File: config.mk
export PLATFORM = ihp-sg13g2
export DESIGN_NAME = axis_demux_n
export DESIGN_NICKNAME = d
export VERILOG_FILES = /design/src/rtl/axis_demux_n.sv
export SDC_FILE = /design/constraint.sdc
export NUM_CORES = 1
export LEC_CHECK = 0
export BUFFER_PORTS_ARGS = -buffer_cell sg13g2_buf_2
export CAP_MARGIN = 20
export CORE_UTILIZATION = 46
export DETAILED_ROUTE_END_ITERATION = 10
export GPL_TIMING_DRIVEN = 0
export PLACE_DENSITY = 0.91
export SLEW_MARGIN = 10
export SYNTH_ARGS = -nofsm -noshare
export SYNTH_HDL_FRONTEND = slang
export SYNTH_SLANG_ARGS = --single-unit
File: constraint.sdc
create_clock -name aclk -period 1.6 [get_ports aclk]
set_input_delay 0.32 -clock aclk [delete_from_list [all_inputs] [get_ports aclk]]
set_output_delay 0.32 -clock aclk [all_outputs]
set_load 0.03 [all_outputs]
File: src/rtl/axis_demux_n.sv
// AXI-Stream 1-to-N demultiplexer with a registered shared holding stage and discard of beats to absent channels.
// Define AXIS_DEMUX_PKT_LOCK_EN to route whole packets (up to s_tlast) to the channel selected on their first beat.
module axis_demux_n #(
    parameter int DATA_W = 32,
    parameter int N_OUT  = 3,
    parameter int SEL_W  = $clog2(N_OUT)
) (
    input  logic                      aclk,
    input  logic                      aresetn,
    input  logic [SEL_W-1:0]          demux_sel,
    input  logic [DATA_W-1:0]         s_tdata,
    input  logic                      s_tvalid,
    input  logic                      s_tlast,
    output logic                      s_tready,
    output logic [N_OUT*DATA_W-1:0]   m_tdata,
    output logic [N_OUT-1:0]          m_tvalid,
    output logic [N_OUT-1:0]          m_tlast,
    input  logic [N_OUT-1:0]          m_tready,
    output logic [15:0]               drop_cnt,
    output logic                      dbg_locked
);

    // Handshake: a beat moves on any edge where valid && ready; valid never depends on ready,
    // and s_tready is high when the holding register is empty or its beat drains this cycle.

    logic [N_OUT-1:0]  ov_q;
    logic [DATA_W-1:0] data_q;
    logic              last_q;
    logic [SEL_W-1:0]  dest;
    logic              dest_ok;
    logic [N_OUT-1:0]  dest_onehot;
    logic              drain;
    logic              accept;

    assign drain    = |(m_tready & ov_q);
    assign s_tready = ~(|ov_q) | drain;
    assign accept   = s_tvalid & s_tready;

`ifdef AXIS_DEMUX_PKT_LOCK_EN
    typedef enum logic {
        ST_IDLE   = 1'b0,
        ST_LOCKED = 1'b1
    } state_t;

    state_t           state_q, state_d;
    logic [SEL_W-1:0] lock_ch_q, lock_ch_d;

    always_ff @(posedge aclk or negedge aresetn) begin
        if (!aresetn) begin
            state_q   <= ST_IDLE;
            lock_ch_q <= '0;
        end else begin
            state_q   <= state_d;
            lock_ch_q <= lock_ch_d;
        end
    end

    // A single-beat packet (s_tlast on the first beat) never enters LOCKED.
    always_comb begin
        state_d   = state_q;
        lock_ch_d = lock_ch_q;
        case (state_q)
            ST_IDLE: begin
                if (accept && !s_tlast) begin
                    state_d   = ST_LOCKED;
                    lock_ch_d = demux_sel;
                end
            end
            ST_LOCKED: begin
                if (accept && s_tlast) begin
                    state_d = ST_IDLE;
                end
            end
            default: state_d = ST_IDLE;
        endcase
    end

    assign dest       = (state_q == ST_LOCKED) ? lock_ch_q : demux_sel;
    assign dbg_locked = (state_q == ST_LOCKED);
`else
    assign dest       = demux_sel;
    assign dbg_locked = 1'b0;
`endif

    assign dest_ok = (32'(dest) < N_OUT);

    always_comb begin
        dest_onehot = '0;
        for (int k = 0; k < N_OUT; k++) begin
            dest_onehot[k] = (32'(dest) == k);
        end
    end

    // Accepting a beat implies the register is empty or draining, so ov can be overwritten freely.
    always_ff @(posedge aclk or negedge aresetn) begin
        if (!aresetn) begin
            ov_q     <= '0;
            data_q   <= '0;
            last_q   <= 1'b0;
            drop_cnt <= '0;
        end else if (accept) begin
            if (dest_ok) begin
                ov_q   <= dest_onehot;
                data_q <= s_tdata;
                last_q <= s_tlast;
            end else begin
                ov_q <= '0;
                if (drop_cnt != 16'hFFFF) begin
                    drop_cnt <= drop_cnt + 16'd1;
                end
            end
        end else if (drain) begin
            ov_q <= '0;
        end
    end

    for (genvar k = 0; k < N_OUT; k++) begin : g_out
        assign m_tdata[k*DATA_W +: DATA_W] = data_q;
    end

    assign m_tvalid = ov_q;
    assign m_tlast  = ov_q & {N_OUT{last_q}};

endmodule

-- Word level (Yosys, flattened, before mapping)
Cells that the tools add are included.
W data, S select, Z words.
- muxes and demuxes: 3
- bitwise logic cells: 6
- add/subtract/negate cells: 1
- reductions and logical operators: 6
- eq/ne operators: 3
- order comparisons: 1
- operator list (kind ; count):
    $add A16 B1 Y16 const B ; 1
    $ne A16 B16 Y1 const B ; 1
    $mux W3 ; 3
    $and A3 B3 Y3 ; 2
    $reduce_or A3 Y1 ; 2
    $reduce_and A3 Y1 ; 1
    $eq A2 B1 Y1 const B ; 1
    $eq A2 B2 Y1 const B ; 1
    $logic_not A2 Y1 ; 1
    $lt A2 B2 Y1 const B ; 1
    $not A1 Y1 ; 2
    $reduce_and A2 Y1 ; 1
    $reduce_bool A2 Y1 ; 1
    $and A1 B1 Y1 ; 1
    $or A1 B1 Y1 ; 1
- logic and storage cells: 24
- register bits: 52
- output and inout bits: 120
- input bits: 41

-- Logic depth before layout (Yosys ltp)
Gate-level depths: netlist of run 1.
- depth in word-level cells: 5
- depth in mapped cells: 9
- gate-level depth less buffers: 6

-- Least setup slack after synthesis of run 1
Ideal clock, no wire load.
- path type: input to register
- start point: input m_tready[1]
- end point: register data_q[0]
- path slack: 221 ps
- library setup time: 123 ps
- path buffers: 3
- required time: 1477 ps
- cell stages on the path: 9
- arrival: 1257 ps
- cells stage by stage: a22oi_1 -> and3_1 -> buf_4 -> inv_4 -> and2_1 -> o21ai_1 -> buf_8 -> buf_16 -> mux2_1
- longest elaborated chain between the ends: 5
- ends and longest elaborated chain (element ; line ; text):
    start: declaration ; 18 ; input logic [N_OUT-1:0] m_tready,
    $and A3 B3 Y3 ; 35 ; assign drain = |(m_tready & ov_q);
    $reduce_or A3 Y1 ; 35 ;
    $or A1 B1 Y1 ; 36 ; assign s_tready = ~(|ov_q) | drain;
    named net s_tready ; 14 ; output logic s_tready,
    $and A1 B1 Y1 ; 37 ; assign accept = s_tvalid & s_tready;
    $reduce_and A2 Y1 (no line) ; n/a ;
    end signal: assignment ; 104 ; data_q <= s_tdata;
    end: declaration ; 27 ; logic [DATA_W-1:0] data_q;
The timed path passes the listed nets, and every way through them passes these cells.
A chain may end at the register's enable or synchronous reset.

-- Worst setup path in the final report of run 1
- start point: register ov_q[0] (netlist: m_tvalid[0])
- end point: register data_q[28]
- longest elaborated chain between the ends: 5
- elaborated cells on any way between the ends: 7
- those cells by class: 4 x bitwise; 3 x reduce/logical
- ends and longest elaborated chain (element ; line ; text):
    start: declaration ; 26 ; logic [N_OUT-1:0] ov_q;
    start signal: assignment ; 103 ; ov_q <= dest_onehot;
    $and A3 B3 Y3 / $reduce_or A3 Y1 (equally long branches) ; 35, 36 ;
    $reduce_or A3 Y1 / $not A1 Y1 (equally long branches) ; 35, 36 ;
    $or A1 B1 Y1 (*) ; 36 ;
    $and A1 B1 Y1 (*) ; 37 ;
    $reduce_and A2 Y1 (no line) (*) ; n/a ;
Mark *: on every way between the ends. The rest lies on a longest branch, timed or not.

==> out/metrics.csv, run 1 <==
stage,metric,value,unit
run_status,outcome,completed,
power,worst ir drop on vdd,14200,µV
logic_synthesis,cell taking the most area after synthesis,dfrbpq_1,
setup_path,CP endpoint kind,flip-flop,
global_routing,largest net degree at the start of global routing,9,
global_routing,initial antenna violation count,0,
cts,Worst-Skew Late Latency,230,ps
sta,Tmin final,1500,ps
setup_path,crit path max fanout,8,
power,Tot Pwr,6.61,mW
logic_synthesis,Syn Nets,275,
global_routing,gr usage total,8.21,%
placement,Final HPWL DP,9340,µm
power,switching share of power,39.1,%
power,P_sw,2.58,mW
placement,# port buffers,159,
cts,CTS max path bufs,2,
power,Pint,4.03,mW
sta,fin crit share,93.6,%
logic_synthesis,Mapped Avg Cell Area,19.5,µm²
cts,H-tree Lvls,3,
setup_path,Worst setup SP type,flip-flop,
die,die area,18100,µm²
route,drc violations,0,
setup_path,CP required,1710,ps
sta,max-fanout violation count,0,
power,sequential power share,41.4,%
route,Routed WL per cell,26.7,µm
cts,Clock transition at path regs,50,ps
sta,headroom to the max-slew limit,85.7,%
die,initial core utilization,46.8,%
route,Initial DRC Count,146,
cts,CTS Sinks,52,
logic_synthesis,"Primary FF master, synth",dfrbpq_1,
sta,fmax,667,MHz
final_layout,Diodes inserted,0,
logic_synthesis,share of the synthesized area in the top cell type,55.7,%
power,Gate power share,51.1,%
cts,CTS tree,built,
die,top-level port count,161,
logic_synthesis,Syn Inst Count,234,
logic_synthesis,register area share after synthesis,55.7,%
die,Well Taps,0,
power,clock power share,7.5,%
setup_path,CP Class,reg -> reg,
sta,Final Skew,7.72,ps
final_layout,Layout Nets,458,
min_path,hold crit path type,in -> reg,
sta,final hold viol count,0,
logic_synthesis,synthesis-stage register bit count,52,
die,CORE AREA,9770,µm²
logic_synthesis,Post-synth top cells,"65 x buf_1, 52 x dfrbpq_1, 34 x mux2_1",
logic_synthesis,most numerous cell in the Yosys netlist,buf_1,
cts,# hold bufs at CTS,0,
die,Rows,26,
logic_synthesis,Ys Warns,1,
setup_path,crit path DAT,1610,ps
global_routing,Congestion Overflow GR,0,
final_layout,share of cells above drive strength 1,42.5,%
logic_synthesis,synth top area cells,"dfrbpq_1 56%, mux2_1 13%, buf_1 10%",
global_routing,number of global-route vias before repair,2229,
route,Detailed Route WL,11200,µm
sta,setup total negative slack,0,ps
final_layout,Finished Core Util,64.3,%
route,DRT antenna net count,0,
global_routing,global-route wire length before repair,16300,µm
sta,Slew @ Worst Pin,358,ps
route,first-pass detailed-route iteration total,4,
logic_synthesis,library cells used by synthesis,28,
logic_synthesis,Post-Synthesis Cell Area,4570,µm²
final_layout,Area Overhead vs Synth,37.4,%
cts,CTS buffer count,9,
sta,Min Hold Slack,255,ps
die,Die Height,135,µm
placement,RD Place Congestion,0.556,
route,via/cell ratio,5.05,
job,Max-Cap Viols,0,
cts,CTS Root Cell,buf_4,
power,power density over cell area,1050,nW/µm²
die,Die W,135,µm
route,vias,2118,
power,P_leak,263,nW
sta,Final setup viols,0,
sta,"Slew Viols, Final",0,
cell families (layout without fill, tap and decap cells):
group	after synthesis	after routing	synth area share, %
buf+inv	76	261	15.0
other cells	1	1	0.159
compound gates	10	10	2.06
xor+xnor	9	9	2.86
simple gates	52	52	10.8
flops	52	52	55.7
mux	34	34	13.5
worst max-delay path, cell delays in order, from the launching register on:
cell and delay, ps:
dfrbpq_1 230, a22oi_1 160, and3_1 170, buf_4 120, inv_4 40, and2_1 90
o21ai_1 70, buf_8 130, buf_16 80, buf_4 120, mux2_1 170
power by group through the flow:
| stage | logic, mW | registers, mW | clock network [mW] |
|---|---|---|---|
| floorplan | 1.72 | 3.13 | 0 |
| global placement | 3.28 | 2.72 | 0 |
| detailed placement | 3.37 | 2.76 | 0 |
| CTS | 3.39 | 2.74 | 0.511 |
| global route | 3.55 | 2.80 | 0.563 |
| finish | 3.38 | 2.73 | 0.498 |
layout make-up:
| cell class | instances | area [µm²] |
|---|---|---|
| fillers | 496 | 3480 |
| flip-flops and latches | 52 | 2550 |
| repair buffers | 172 | 1560 |
| multi-input cells | 105 | 1330 |
| plain buffers | 70 | 646 |
| clock buffers | 9 | 131 |
| inverters | 6 | 38.1 |
| clock inverters | 4 | 21.8 |
| tie cells | 1 | 7.26 |
registers in the layout, summed over array words and instances, names as in the netlist:
name      count
last_q        1
drop_cnt     16
data_q       32
m_tvalid      3
path summary, 6_finish.rpt:
check / from / endpoint / slack, ps / cells past startpoint
worst max register to register: m_tvalid[0] / data_q[28] / 100 / 10
max in group asynchronous: aresetn / data_q[28] / 650 / 4
worst max-delay path: m_tvalid[0] / data_q[28] / 100 / 10
worst min-delay path: demux_sel[1] / m_tvalid[0] / 250 / 2
worst min register to register: drop_cnt[3] / drop_cnt[3] / 320 / 2
min in group asynchronous: aresetn / data_q[8] / 400 / 2
through the flow:
stage	instance area (µm²)	setup WS, ps	cells
after global placement	6010	86.9	393
after CTS	6260	20.3	418
after global routing	6280	-11.2	419
after detailed placement	6100	-206	405
final	6280	102	419
after floorplan	4570	221	234
metal layers:
layer	global-route usage, %	vias up	wire length (µm)
Metal2	21.6	950	6080
Metal4	0	0	161
Metal1	-	1140	-
Metal3	12.3	28	4960
Metal5	0	-	0
placed cells by master (no fill, tap or decap):
master	netlist	routed
inv_1	5	9
buf_1	65	75
xor2_1	3	3
dfrbpq_1	52	52
nand2b_1	2	2
and3_1	1	1
buf_16	3	3
nand2_1	9	9
xnor2_1	6	6
mux2_1	34	34
or3_1	1	1
a21oi_1	5	5
nand4_1	9	9
or2_1	1	1
and4_1	1	1
o21ai_1	3	3
nor2b_1	1	1
nor4_2	1	1
buf_8	1	1
nor3_1	5	5
and2_1	5	5
tielo	1	1
nor2_1	5	5
a22oi_1	2	2
nor4_1	2	2
buf_2	0	159
nand3_1	9	9
buf_4	1	13
inv_4	1	1
what timing repair did:
action,4_1_cts,5_1_grt
setup buffers,0,1
pin swaps,0,1
gates cloned,0,0
endpoints found under the setup margin,24,24
resized for setup,3,3
Power figures use the tool's default switching activity.
==> inputs of run 2 (changes only) <==
--- a/config.mk
+++ b/config.mk
@@ -7,10 +7,10 @@
 export LEC_CHECK = 0
 export BUFFER_PORTS_ARGS = -buffer_cell sg13g2_buf_2
 export CAP_MARGIN = 20
-export CORE_UTILIZATION = 46
+export CORE_UTILIZATION = 41
 export DETAILED_ROUTE_END_ITERATION = 10
 export GPL_TIMING_DRIVEN = 0
-export PLACE_DENSITY = 0.91
+export PLACE_DENSITY = 0.84
 export SLEW_MARGIN = 10
 export SYNTH_ARGS = -nofsm -noshare
 export SYNTH_HDL_FRONTEND = slang
==> out/metrics.csv, run 2 (same netlist as run 1, synthesis figures left out) <==
stage,metric,value,unit,change
run_status,outcome,completed,,unchanged
power,worst ir drop on vdd,12400,µV,was 14200 µV
global_routing,Congestion Overflow GR,0,,unchanged
sta,Final WS setup,55.6,ps,was 102 ps
final_layout,"commonest non-fill, non-tap cell in the layout",buf_2,,unchanged
power,Pint,4.02,mW,was 4.03 mW
die,CORE AREA,10700,µm²,was 9770 µm²
setup_path,critical path's slowest cell,dfrbpq_1,,unchanged
route,vias,2050,,was 2118
final_layout,max reg flops,32,,unchanged
die,top-level port count,161,,unchanged
power,sequential power share,41.7,%,was 41.4%
cts,CTS Sinks,52,,unchanged
route,Detailed Route WL,10700,µm,was 11200 µm
die,Rows,27,,was 26
sta,Tmin final,1540,ps,was 1500 ps
sta,headroom to the max-slew limit,86.3,%,was 85.7%
cts,CTS Root Cell,buf_4,,unchanged
die,Die Height,141,µm,was 135 µm
setup_path,worst-path cell chain,a22oi_1 -> and3_1 -> buf_4 -> inv_4 -> and2_1 -> o21ai_1 -> buf_8 -> buf_16 -> buf_2 -> mux2_1,,was a22oi_1 -> and3_1 -> buf_4 -> inv_4 -> and2_1 -> o21ai_1 -> buf_8 -> buf_16 -> buf_4 -> mux2_1
global_routing,global-route wire length before repair,16100,µm,was 16300 µm
sta,Slew @ Worst Pin,343,ps,was 358 ps
sta,Min Hold Slack,257,ps,was 255 ps
route,via/cell ratio,4.88,,was 5.05
setup_path,Worst setup SP type,flip-flop,,unchanged
final_layout,Diodes inserted,0,,unchanged
cts,CTS max path bufs,2,,unchanged
sta,max-fanout violation count,0,,unchanged
final_layout,Area Overhead vs Synth,37.2,%,was 37.4%
setup_path,CP required,1710,ps,about the same
final_layout,filler instances,574,,was 496
setup_path,crit path max fanout,8,,unchanged
global_routing,initial antenna violation count,0,,unchanged
sta,fmax,648,MHz,was 667 MHz
placement,RD Place Congestion,0.603,,was 0.556
final_layout,most frequent cells in the layout,"162 x buf_2, 76 x buf_1, 52 x dfrbpq_1",,"was 159 x buf_2, 75 x buf_1, 52 x dfrbpq_1"
route,Initial DRC Count,85,,was 146
setup_path,crit path DAT,1660,ps,was 1610 ps
power,clock power share,7.4,%,was 7.5%
sta,final hold viol count,0,,unchanged
placement,# port buffers,159,,unchanged
cts,CTS tree,built,,unchanged
sta,Final setup viols,0,,unchanged
die,Well Taps,0,,unchanged
cts,Clock transition at path regs,50,ps,about the same
die,die area,19800,µm²,was 18100 µm²
global_routing,largest net degree at the start of global routing,9,,unchanged
final_layout,share of cells above drive strength 1,42.4,%,was 42.5%
setup_path,"slowest stage delay, CP",220,ps,was 230 ps
route,WL Metal4,30,µm,was 161 µm
route,drc violations,0,,unchanged
power,P_sw,2.53,mW,was 2.58 mW
setup_path,CP Class,reg -> reg,,unchanged
route,first-pass detailed-route iteration total,4,,unchanged
placement,Final HPWL DP,8980,µm,was 9340 µm
route,Routed WL per cell,25.4,µm,was 26.7 µm
sta,"Slew Viols, Final",0,,unchanged
placement,Setup WS pre-CTS,-192,ps,was -206 ps
cts,Worst-Skew Late Latency,230,ps,about the same
route,Metal3 Wirelength,5160,µm,was 4960 µm
job,Max-Cap Viols,0,,unchanged
sta,fin crit share,96.5,%,was 93.6%
power,switching share of power,38.6,%,was 39.1%
power,Gate power share,50.9,%,was 51.1%
sta,Final Skew,2.91,ps,was 7.72 ps
power,P_leak,323,nW,was 263 nW
route,DRT antenna net count,0,,unchanged
min_path,hold crit path type,in -> reg,,unchanged
final_layout,most flop-heavy register,data_q,,unchanged
cts,H-tree Lvls,3,,unchanged
global_routing,number of global-route vias before repair,2288,,was 2229
die,Die W,141,µm,was 135 µm
route,Metal2 wire length,5480,µm,was 6080 µm
power,power density over cell area,1040,nW/µm²,was 1050 nW/µm²
die,initial core utilization,42.6,%,was 46.8%
setup_path,CP endpoint kind,flip-flop,,unchanged
final_layout,Layout Nets,459,,was 458
global_routing,gr usage total,7.36,%,was 8.21%
cts,CTS buffer count,9,,unchanged
[run 2: changes by cell type in the layout (fill, tap and decap cells not counted), sizes merged]
cell | previous run | this run
buf | 251 | 252
[run 2: critical path: cells and delay by family, from the launching register on]
| kind | cells | cell delay [ps] |
|---|---|---|
| flops | 1 | 220 |
| compound gates | 2 | 240 |
| buf+inv | 5 | 520 |
| simple gates | 2 | 270 |
| mux | 1 | 190 |
[run 2: stage by stage]
stage	utilization, %	cell area [µm²]	std cells	power, mW	setup TNS, ps
3_5_place_dp	56.9	6100	405	6.11	-4350
4_1_cts	58.3	6260	418	6.60	0
6_report	58.5	6270	420	6.55	0
5_1_grt	58.5	6270	420	6.88	-213
2_1_floorplan	-	4570	234	4.85	0
3_3_place_gp	56.1	6010	393	6.01	0
[run 2: worst paths after layout]
check	from	end	slack, ps	cells past startpoint
max	m_tvalid[0]	data_q[20]	60	10
max in group asynchronous	aresetn	data_q[17]	510	5
min reg2reg	drop_cnt[6]	drop_cnt[6]	320	1
max reg2reg	m_tvalid[0]	data_q[20]	60	10
min in group asynchronous	aresetn	data_q[12]	540	3
min	demux_sel[1]	m_tvalid[0]	260	2
[run 2: area by class of cell]
| class | count | area (µm²) | share of cell area (%) |
|---|---|---|---|
| inverter | 6 | 38.1 | 0.607 |
| timing repair buffer | 173 | 1550 | 24.7 |
| clock inverter | 4 | 21.8 | 0.347 |
| clock buffer | 9 | 131 | 2.08 |
| sequential | 52 | 2550 | 40.6 |
| tie | 1 | 7.26 | 0.116 |
| buffer | 70 | 646 | 10.3 |
| multi-input combinational | 105 | 1330 | 21.3 |
[run 2: power groups by stage]
stage	logic, mW	clock network, mW	registers, mW
after CTS	3.36	0.505	2.74
final	3.33	0.485	2.73
after floorplan	1.72	0	3.13
after detailed placement	3.36	0	2.75
after global placement	3.28	0	2.73
after global routing	3.53	0.559	2.80
[run 2: what timing repair did]
item                                    4_1_cts  5_1_grt
hold endpoints to repair                      0        0
setup buffers                                 0        2
resized for setup                             3        0
hold buffers                                  0        0
endpoints found under the setup margin       24       24
pin swaps                                     0        1
[run 2: per-layer routing]
metal	vias up	share of wire, %	track usage (%)
Metal3	6	48	12.6
Metal1	1136	-	-
Metal2	908	51	17.4
Metal4	0	0.28	0
Metal5	-	0	0
==> inputs of run 3 (changes only) <==
--- a/config.mk
+++ b/config.mk
@@ -7,10 +7,12 @@
 export LEC_CHECK = 0
 export BUFFER_PORTS_ARGS = -buffer_cell sg13g2_buf_2
 export CAP_MARGIN = 20
-export CORE_UTILIZATION = 41
+export CORE_MARGIN = 22
+export CORE_UTILIZATION = 45
 export DETAILED_ROUTE_END_ITERATION = 10
 export GPL_TIMING_DRIVEN = 0
-export PLACE_DENSITY = 0.84
+export PLACE_DENSITY = 0.9
+export RECOVER_POWER = 25
 export SLEW_MARGIN = 10
 export SYNTH_ARGS = -nofsm -noshare
 export SYNTH_HDL_FRONTEND = slang
==> out/metrics.csv, run 3 (same netlist as run 1, synthesis figures left out) <==
stage,metric,value,unit,change
run_status,outcome,completed,,unchanged
route,Routed WL per cell,27.5,µm,was 25.4 µm
final_layout,Reg area,2550,µm²,unchanged
setup_path,crit path max fanout,8,,unchanged
power,sequential power share,41.6,%,was 41.7%
final_layout,multi-input combinational cell area,1330,µm²,unchanged
power,power density over cell area,1050,nW/µm²,was 1040 nW/µm²
sta,final hold viol count,0,,unchanged
cts,# hold bufs at CTS,0,,unchanged
die,Rows,26,,was 27
die,top-level port count,161,,unchanged
placement,# port buffers,159,,unchanged
sta,max-fanout violation count,0,,unchanged
setup_path,terminus of the critical flop-to-flop path,data_q[25],,was data_q[20]
route,via/cell ratio,4.82,,was 4.88
global_routing,number of global-route vias before repair,2208,,was 2288
setup_path,Register-to-Register Setup Slack,110,ps,was 60 ps
cts,CTS Root Cell,buf_4,,unchanged
power,worst ir drop on vdd,11300,µV,was 12400 µV
cts,Worst-Skew Late Latency,230,ps,about the same
final_layout,Area Overhead vs Synth,36.4,%,was 37.2%
placement,Final HPWL DP,9770,µm,was 8980 µm
final_layout,filler instances,491,,was 574
setup_path,worst-path cell chain,a22oi_1 -> and3_1 -> buf_4 -> inv_4 -> and2_1 -> o21ai_1 -> buf_8 -> buf_16 -> buf_2 -> mux2_1,,unchanged
route,first-pass detailed-route iteration total,4,,unchanged
global_routing,initial antenna violation count,0,,unchanged
placement,Inst Count DP,404,,was 405
final_layout,max reg flops,32,,unchanged
min_path,Hold Crit Depth,2,,unchanged
placement,placed instance area,6090,µm²,was 6100 µm²
setup_path,CP top delay family,buffers and inverters,,unchanged
min_path,hold crit path type,in -> reg,,unchanged
die,CORE AREA,9860,µm²,was 10700 µm²
sta,RSZ-0062 raised after global routing,false,,
global_routing,largest net degree at the start of global routing,9,,unchanged
die,initial core utilization,46.4,%,was 42.6%
setup_path,Setup crit end,data_q[25],,was data_q[20]
die,Well Taps,0,,unchanged
setup_path,critical path's slowest cell,dfrbpq_1,,unchanged
die,Die W,145,µm,was 141 µm
sta,Final setup viols,0,,unchanged
sta,Final Skew,9.08,ps,was 2.91 ps
power,switching share of power,39.2,%,was 38.6%
setup_path,Buffers & Inverters on Critical Path,5,,unchanged
route,DRT antenna net count,0,,unchanged
setup_path,worst setup path start,m_tvalid[1],,was m_tvalid[0]
power,Gate power share,51.0,%,was 50.9%
final_layout,Diodes inserted,0,,unchanged
power,P_leak,273,nW,was 323 nW
setup_path,CP Class,reg -> reg,,unchanged
sta,"Slew Viols, Final",0,,unchanged
route,Initial DRC Count,118,,was 85
sta,headroom to the max-slew limit,85.9,%,was 86.3%
route,drc violations,0,,unchanged
cts,CTS max path bufs,2,,unchanged
sta,fmax,671,MHz,was 648 MHz
sta,fin crit share,93.2,%,was 96.5%
final_layout,fin area,6240,µm²,was 6270 µm²
final_layout,Layout Nets,457,,was 459
power,Pint,3.99,mW,was 4.02 mW
power,Tot Pwr,6.56,mW,was 6.55 mW
setup_path,crit path DAT,1600,ps,was 1660 ps
power,P_sw,2.57,mW,was 2.53 mW
placement,RD Place Congestion,0.612,,was 0.603
route,vias,2015,,was 2050
final_layout,most frequent cells in the layout,"150 x buf_2, 86 x buf_1, 52 x dfrbpq_1",,"was 162 x buf_2, 76 x buf_1, 52 x dfrbpq_1"
final_layout,share of cells above drive strength 1,39.7,%,was 42.4%
global_routing,gr usage total,7.39,%,was 7.36%
die,die area,21000,µm²,was 19800 µm²
cts,Clock transition at path regs,50,ps,about the same
cts,CTS tree,built,,unchanged
sta,setup total negative slack,0,ps,unchanged
final_layout,Finished Core Util,63.3,%,was 58.5%
final_layout,most flop-heavy register,data_q,,unchanged
route,Detailed Route WL,11500,µm,was 10700 µm
cts,CTS Sinks,52,,unchanged
global_routing,global-route wire length before repair,16800,µm,was 16100 µm
placement,Setup WS pre-CTS,-175,ps,was -192 ps
sta,Final WS setup,109,ps,was 55.6 ps
final_layout,"commonest non-fill, non-tap cell in the layout",buf_2,,unchanged
global_routing,Congestion Overflow GR,0,,unchanged
cts,CTS buffer count,9,,unchanged
setup_path,reg2reg path depth,10,,unchanged
setup_path,"slowest stage delay, CP",220,ps,about the same
final_layout,fin cells,418,,was 420
setup_path,worst r2r src,m_tvalid[1],,was m_tvalid[0]
cts,H-tree Lvls,3,,unchanged
die,Die Height,145,µm,was 141 µm
job,Max-Cap Viols,0,,unchanged
sta,Min Hold Slack,256,ps,was 257 ps
setup_path,Stages on worst setup path,10,,unchanged
sta,Slew @ Worst Pin,354,ps,was 343 ps
setup_path,CP endpoint kind,flip-flop,,unchanged
sta,Tmin final,1490,ps,was 1540 ps
power,clock power share,7.4,%,about the same
setup_path,CP required,1710,ps,about the same
setup_path,Worst setup SP type,flip-flop,,unchanged
## run 3: cell count changes in the layout (fill, tap and decap cells not counted)
| cell | change |
|---|---|
| buf_1 | +10 |
| buf_2 | -12 |
## run 3: cell type report
class,instances,share of cell area [%]
flip-flops and latches,52,40.8
repair buffers,171,24.3
multi-input cells,105,21.4
plain buffers,70,10.4
clock buffers,9,2.09
inverters,6,0.611
clock inverters,4,0.349
tie cells,1,0.116
## run 3: how the worst min path moves through the flow
stage	from	end	slack (ps)
6_report	demux_sel[1]	m_tvalid[0]	260
4_1_cts	demux_sel[1]	m_tvalid[0]	250
3_5_place_dp	drop_cnt[6]	drop_cnt[6]	300
2_1_floorplan	last_q	last_q	320
5_1_grt	demux_sel[1]	m_tvalid[0]	250
3_3_place_gp	drop_cnt[10]	drop_cnt[10]	290
## run 3: routing by layer
metal   global-route usage (%)  vias to the layer above  wire, µm
Metal4                       0                        0        50
Metal3                    11.8                        6      5250
Metal1                       -                     1134         -
Metal5                       0                        -         0
Metal2                    18.6                      875      6210
## run 3: power groups by stage
stage	sequential, mW	clock [mW]	combinational (mW)
after floorplan	3.13	0	1.72
final	2.73	0.486	3.34
after detailed placement	2.75	0	3.40
after CTS	2.74	0.505	3.40
after global routing	2.79	0.543	3.50
after global placement	2.72	0	3.32
## run 3: worst reg2reg max path, stage delays in order (launching register included)
cell and delay [ps]:
dfrbpq_1 220, a22oi_1 140, and3_1 160, buf_4 110
inv_4 40, and2_1 90, o21ai_1 70, buf_8 140
buf_16 80, buf_2 140, mux2_1 190
## run 3: repair_timing
| item | CTS | global route |
|---|---|---|
| pin swaps | 0 | 1 |
| endpoints found under the setup margin | 24 | 23 |
| gates resized for setup | 3 | 0 |
| setup buffers | 0 | 1 |
